**src/rtl/i2s_pkg.sv**
```systemverilog
// rtl/i2s_pkg.sv - shared I2S constants and types
package i2s_pkg;

  // Word-select encoding on the ws pin
  localparam logic WS_LEFT  = 1'b0;
  localparam logic WS_RIGHT = 1'b1;

  // Default sample depth, slot width and sck half-period divider
  localparam int B_DEF   = 16;
  localparam int W_DEF   = 16;
  localparam int DIV_DEF = 2;

  // Bit-period counter width: 2*w <= 64 always fits in 6 bits
  localparam int PW = 6;
  typedef logic [PW-1:0] pcnt_t;

endpackage

```
**src/rtl/i2s_sck_gen.sv**
```systemverilog
// rtl/i2s_sck_gen.sv - sck divider with fall-event strobe
module i2s_sck_gen
  import i2s_pkg::*;
#(
  parameter int div = DIV_DEF
) (
  input  logic clk,
  input  logic rst,
  output logic sck,
  output logic fall
);

  localparam int DW = (div > 1) ? $clog2(div) : 1;
  localparam logic [DW-1:0] DC_LAST = DW'(div - 1);

  logic [DW-1:0] dc;
  logic          tgl;

  // sck toggles at the end of each half-period; fall marks the 1->0 toggle
  assign tgl  = (dc == DC_LAST);
  assign fall = tgl & sck;

  // Half-period counter and sck register
  always_ff @(posedge clk) begin
    if (rst) begin
      dc  <= '0;
      sck <= 1'b0;
    end else if (tgl) begin
      dc  <= '0;
      sck <= ~sck;
    end else begin
      dc  <= dc + 1'b1;
    end
  end

endmodule

```
**src/rtl/i2s_tx.sv**
```systemverilog
// rtl/i2s_tx.sv - I2S master transmitter; I2S_TX_MUTE_EN sends silence on underrun
module i2s_tx
  import i2s_pkg::*;
#(
  parameter int b   = B_DEF,
  parameter int w   = W_DEF,
  parameter int div = DIV_DEF
) (
  input  logic         clk,
  input  logic         rst,
  input  logic [b-1:0] l,
  input  logic [b-1:0] r,
  input  logic         stb,
  output logic         rdy,
  output logic         ld,
  output logic         sck,
  output logic         ws,
  output logic         sd
);

  localparam pcnt_t P_LAST = pcnt_t'(2 * w - 1);
  localparam pcnt_t WS_LO  = pcnt_t'(w - 1);
  localparam pcnt_t WS_HI  = pcnt_t'(2 * w - 2);
  localparam pcnt_t W6     = pcnt_t'(w);
  localparam pcnt_t B6     = pcnt_t'(b);

  logic         fall;
  logic         full;
  logic [b-1:0] hl, hr, sl, sr;
  pcnt_t        p;

  logic         load, acc, ld_n, ws_n, sd_n;
  pcnt_t        pn, q;
  logic [b-1:0] sl_n, sr_n, lsh, rsh;

  i2s_sck_gen #(.div(div)) u_sck (
    .clk  (clk),
    .rst  (rst),
    .sck  (sck),
    .fall (fall)
  );

  assign rdy = ~full;
  assign acc = stb & ~full;

  // Next bit position, frame load decision and the bit/ws to present after the fall
  always_comb begin
    pn   = (p == P_LAST) ? '0 : p + 1'b1;
    q    = pn - W6;
    load = fall && (p == P_LAST);
    sl_n = sl;
    sr_n = sr;
    ld_n = 1'b0;
    if (load) begin
      if (full) begin
        sl_n = hl;
        sr_n = hr;
        ld_n = 1'b1;
      end else begin
`ifdef I2S_TX_MUTE_EN
        sl_n = '0;
        sr_n = '0;
`else
        sl_n = sl;
        sr_n = sr;
`endif
      end
    end
    ws_n = ((pn >= WS_LO) && (pn <= WS_HI)) ? WS_RIGHT : WS_LEFT;
    lsh  = sl_n << pn;
    rsh  = sr_n << q;
    sd_n = 1'b0;
    if (pn < W6) begin
      if (pn < B6) sd_n = lsh[b-1];
    end else begin
      if (q < B6) sd_n = rsh[b-1];
    end
  end

  // Holding buffer, shift registers, bit counter and pin registers
  always_ff @(posedge clk) begin
    if (rst) begin
      p    <= P_LAST;
      ws   <= 1'b0;
      sd   <= 1'b0;
      ld   <= 1'b0;
      full <= 1'b0;
      hl   <= '0;
      hr   <= '0;
      sl   <= '0;
      sr   <= '0;
    end else begin
      if (fall) begin
        p  <= pn;
        ws <= ws_n;
        sd <= sd_n;
      end
      sl <= sl_n;
      sr <= sr_n;
      ld <= ld_n;
      // Buffer frees one clk after the load pulse
      if (ld) full <= 1'b0;
      if (acc) begin
        hl   <= l;
        hr   <= r;
        full <= 1'b1;
      end
    end
  end

endmodule

```
**config.mk**
```make
export PLATFORM = asap7
export DESIGN_NAME = i2s_tx
export DESIGN_NICKNAME = d
export VERILOG_FILES = /design/src/rtl/i2s_pkg.sv /design/src/rtl/i2s_sck_gen.sv /design/src/rtl/i2s_tx.sv
export SDC_FILE = /design/constraint.sdc
export NUM_CORES = 1
export LEC_CHECK = 0
export BUFFER_PORTS_ARGS = -buffer_cell BUFx2_ASAP7_75t_R
export CAP_MARGIN = 30
export CORE_MARGIN = 1.2
export CORE_UTILIZATION = 43
export CORNER = BC
export DETAILED_ROUTE_END_ITERATION = 6
export GPL_ROUTABILITY_DRIVEN = 0
export GPL_TIMING_DRIVEN = 0
export PLACE_DENSITY_LB_ADDON = 0.25
export SYNTH_ARGS = -nofsm -noshare
export SYNTH_HDL_FRONTEND = slang
export SYNTH_HIERARCHICAL = 1
export SYNTH_MINIMUM_KEEP_SIZE = 0
export SYNTH_SLANG_ARGS = --single-unit
```
**constraint.sdc**
```tcl
# times in ps, capacitances in fF
create_clock -name clk -period 850 [get_ports clk]
set_input_delay 170 -clock clk [delete_from_list [all_inputs] [get_ports clk]]
set_output_delay 170 -clock clk [all_outputs]
set_load 2 [all_outputs]
```
==> results.yml <==
status:
  status: "finished, final reports clean"
critical_path:
  path_buf_inv: 3
  cp_data_required_time_ps: 891
  crit_family: "compound AO/OA/AOI/OAI gates"
  startpoint_type: "register"
  startpoint: "p[2]$_SDFFE_PP1P_"
  cp_common_cell: "BUFx6f"
  r2r_start: "p[2]$_SDFFE_PP1P_"
  worstPathCellList: "OR4x1, BUFx6f, OR5x1, BUFx6f, BUFx12f, AND2x2, AO21x1, OA21x2, AO222x2, AOI221x1, AO221x2"
  cp_max_fo: 10
  setup.worst_path.end_class: "register"
  slowest_stage: "DFFHQNx1"
  critical_path.max_stage_delay_ps: 54
  cp.arrival_ps: 336
  critPathKind: "reg -> reg"
global_route:
  grtUsageTotal_pct: 6.63
  grt_pass1_vias: 3136
  grt_pass1_wl_um: 1500
  overflow: 0
  grt_max_degree: 13
power_and_ir_drop:
  cellPowerDensity_nw_per_um2: 5680
  ir_drop_v: 0.00213
  p_leak_nw: 36.4
detailed_routing:
  totalWireLength_um: 916
  top_layer: "M5"
  route.m3.wl_um: 438
  vias_per_cell: 6.59
  m2Wirelength_um: 394
  drt_iter0_markers: 66
  route.m4.wl_um: 47
  remaining_drc_errors: 0
  via_count: 3202
  drt-pass1-iter-count: 3
  ant_nets: 0
  wl_per_cell_um: 1.88
placement:
  post-dp-hpwl_um: 671
  port-buffer-count: 39
  place_ws_ps: 529
  dpl_cell_area_um2: 54.5
timing:
  finalSetupViolations: 0
  fin_ws_ps: 555
  maxSlewViolCount: 0
  maxSlewHeadroom_pct: 83.8
  rsz0062_at_grt: "no"
  finalCriticalPeriod_ps: 295
  finalCritPeriodShare_pct: 34.7
  skew_ps: 2.92
  fmax_mhz: 3390
  setup-tns-final_ps: 0
  finalHoldViolCount: 0
  worst_slew_pin_slew_ps: 51.8
cells_and_area:
  layout_commonest_cell: "DFFHQNx1"
  area_growth_syn_to_layout_pct: 15.3
  final_cell_area_um2: 56.9
  antenna_cells: 0
  mostFrequentLayoutCells: "DFFHQNx1 (76), BUFx2 (61), NAND2x1 (59), OA211x2 (51), INVx1 (28)"
  fill_cells: 573
  final_core_util_pct: 50.8
  final_nets: 438
  drive_gt1_share_pct: 43.9
clock_tree:
  clock-sinks: 76
  insertion_delay_ps: 47
  cts_made_buffers: 9
  h-tree-depth: 3
  cts.root.buffer_cell: "BUFx4"
  cts_tree: "done"
  clkTransAtPathRegs_ps: 18
  cts_resized: 0
  postCtsHoldBufs: 0
  ctsLongestPathBuffers: 2
  cts_setup_buffers: 0
yosys:
  synth_top_area_share_pct: 44.9
  synth_cell_types: 36
  syn_avg_cell_area_um2: 0.140
  synth.ff_latch_count: 76
  synth_seq_area_share_pct: 44.9
  synth_area_leaders: "DFFHQNx1 (45%), OA211x2 (12%), NAND2x1 (10%)"
  syn_inst: 353
  netlist_area_um2: 49.3
  synth_largest_area_cell: "DFFHQNx1"
  synth_fp_nets: 388
  yosysWarningCount: 33
floorplanning:
  coreArea_um2: 112
  placementRows: 39
  die_h_um: 13.1
  ios: 40
  dieArea_um2: 172
  start_util_pct: 44.0
  die_w_um: 13.1
job:
  drv_cap: 0
min_path:
  min-delay-start: "hl[7]$_SDFFE_PP0P_"
  hold_path_class: "reg -> reg"
## cell usage after synthesis (all sizes together)
| library cell | instances |
|---|---|
| NOR3 | 2 |
| AO222 | 2 |
| AND4 | 1 |
| AOI221 | 1 |
| OAI21 | 4 |
| OAI22 | 1 |
| XOR2 | 4 |
| AOI211 | 7 |
| AO221 | 3 |
| AOI21 | 3 |
| OA22 | 1 |
| OR3 | 7 |
| AO21 | 13 |
| NAND2 | 59 |
| NOR2 | 13 |
| OR5 | 1 |
| BUF | 28 |
| AO31 | 1 |
| DFFHQN | 76 |
| AND2 | 23 |
| AND5 | 2 |
| XNOR2 | 1 |
| AO32 | 1 |
| AND3 | 5 |
| OA21 | 7 |
| OR4 | 2 |
| INV | 28 |
| OR2 | 4 |
| OA211 | 51 |
| OA222 | 2 |
## metal layers
layer	vias to the layer above	GRT usage (%)
M7	-	0
M6	0	0
M5	0	2.80
M4	36	1.82
M3	114	12.9
M2	1739	14.8
M1	1313	-
## final timing paths
kind / to / depth (start not counted) / slack, ps
max: sd$_SDFFE_PP0P_ / 11 / 555
min: sl[7]$_SDFF_PP0_ / 1 / 44
max reg2reg: sd$_SDFFE_PP0P_ / 11 / 555
min reg2reg: sl[7]$_SDFF_PP0_ / 1 / 44
## through the flow
stage                     hold WS, ps  std cells  power (mW)
final                            44.0        486       0.323
after global placement           44.5        470       0.205
after detailed placement         44.2        470       0.205
after global routing             46.2        486       0.331
after floorplan                  42.6        353       0.196
after CTS                        45.2        486       0.324
## final cells by class
cell class | count | area, um2 | share of cell area [%]
Multi-Input combinational cell | 221 | 23.4 | 41.1
Sequential cell | 76 | 22.2 | 38.9
Timing Repair Buffer | 39 | 2.84 | 5.00
Buffer | 28 | 2.55 | 4.48
Clock buffer | 16 | 2.45 | 4.30
Tap cell | 78 | 2.27 | 4.00
Inverter | 28 | 1.22 | 2.15
## flip-flops by register name, summed over array words and instances (netlist names)
name,cells
ws,1
full,1
hr,16
hl,16
sl,16
u_sck/sck,1
u_sck/dc,1
p,6
sr,16
sd,1
ld,1
## power by group
group | switching, mW | total, mW | internal (mW)
Clock | 0.0485 | 0.123 | 0.0742
Combinational | 0.0235 | 0.0504 | 0.0268
Sequential | 0.00581 | 0.150 | 0.144
## cells by family (layout without fill, tap and decap cells)
kind of cell	Yosys count	count (layout)	synth area share (%)
buffers and inverters	56	111	7.65
AOI/OAI and AO/OA	97	97	24.0
xor gates and xnor gates	5	5	1.65
and+or+nand+nor	119	119	21.8
DFF	76	76	44.9
No activity file was read; power rests on OpenSTA's default activity.
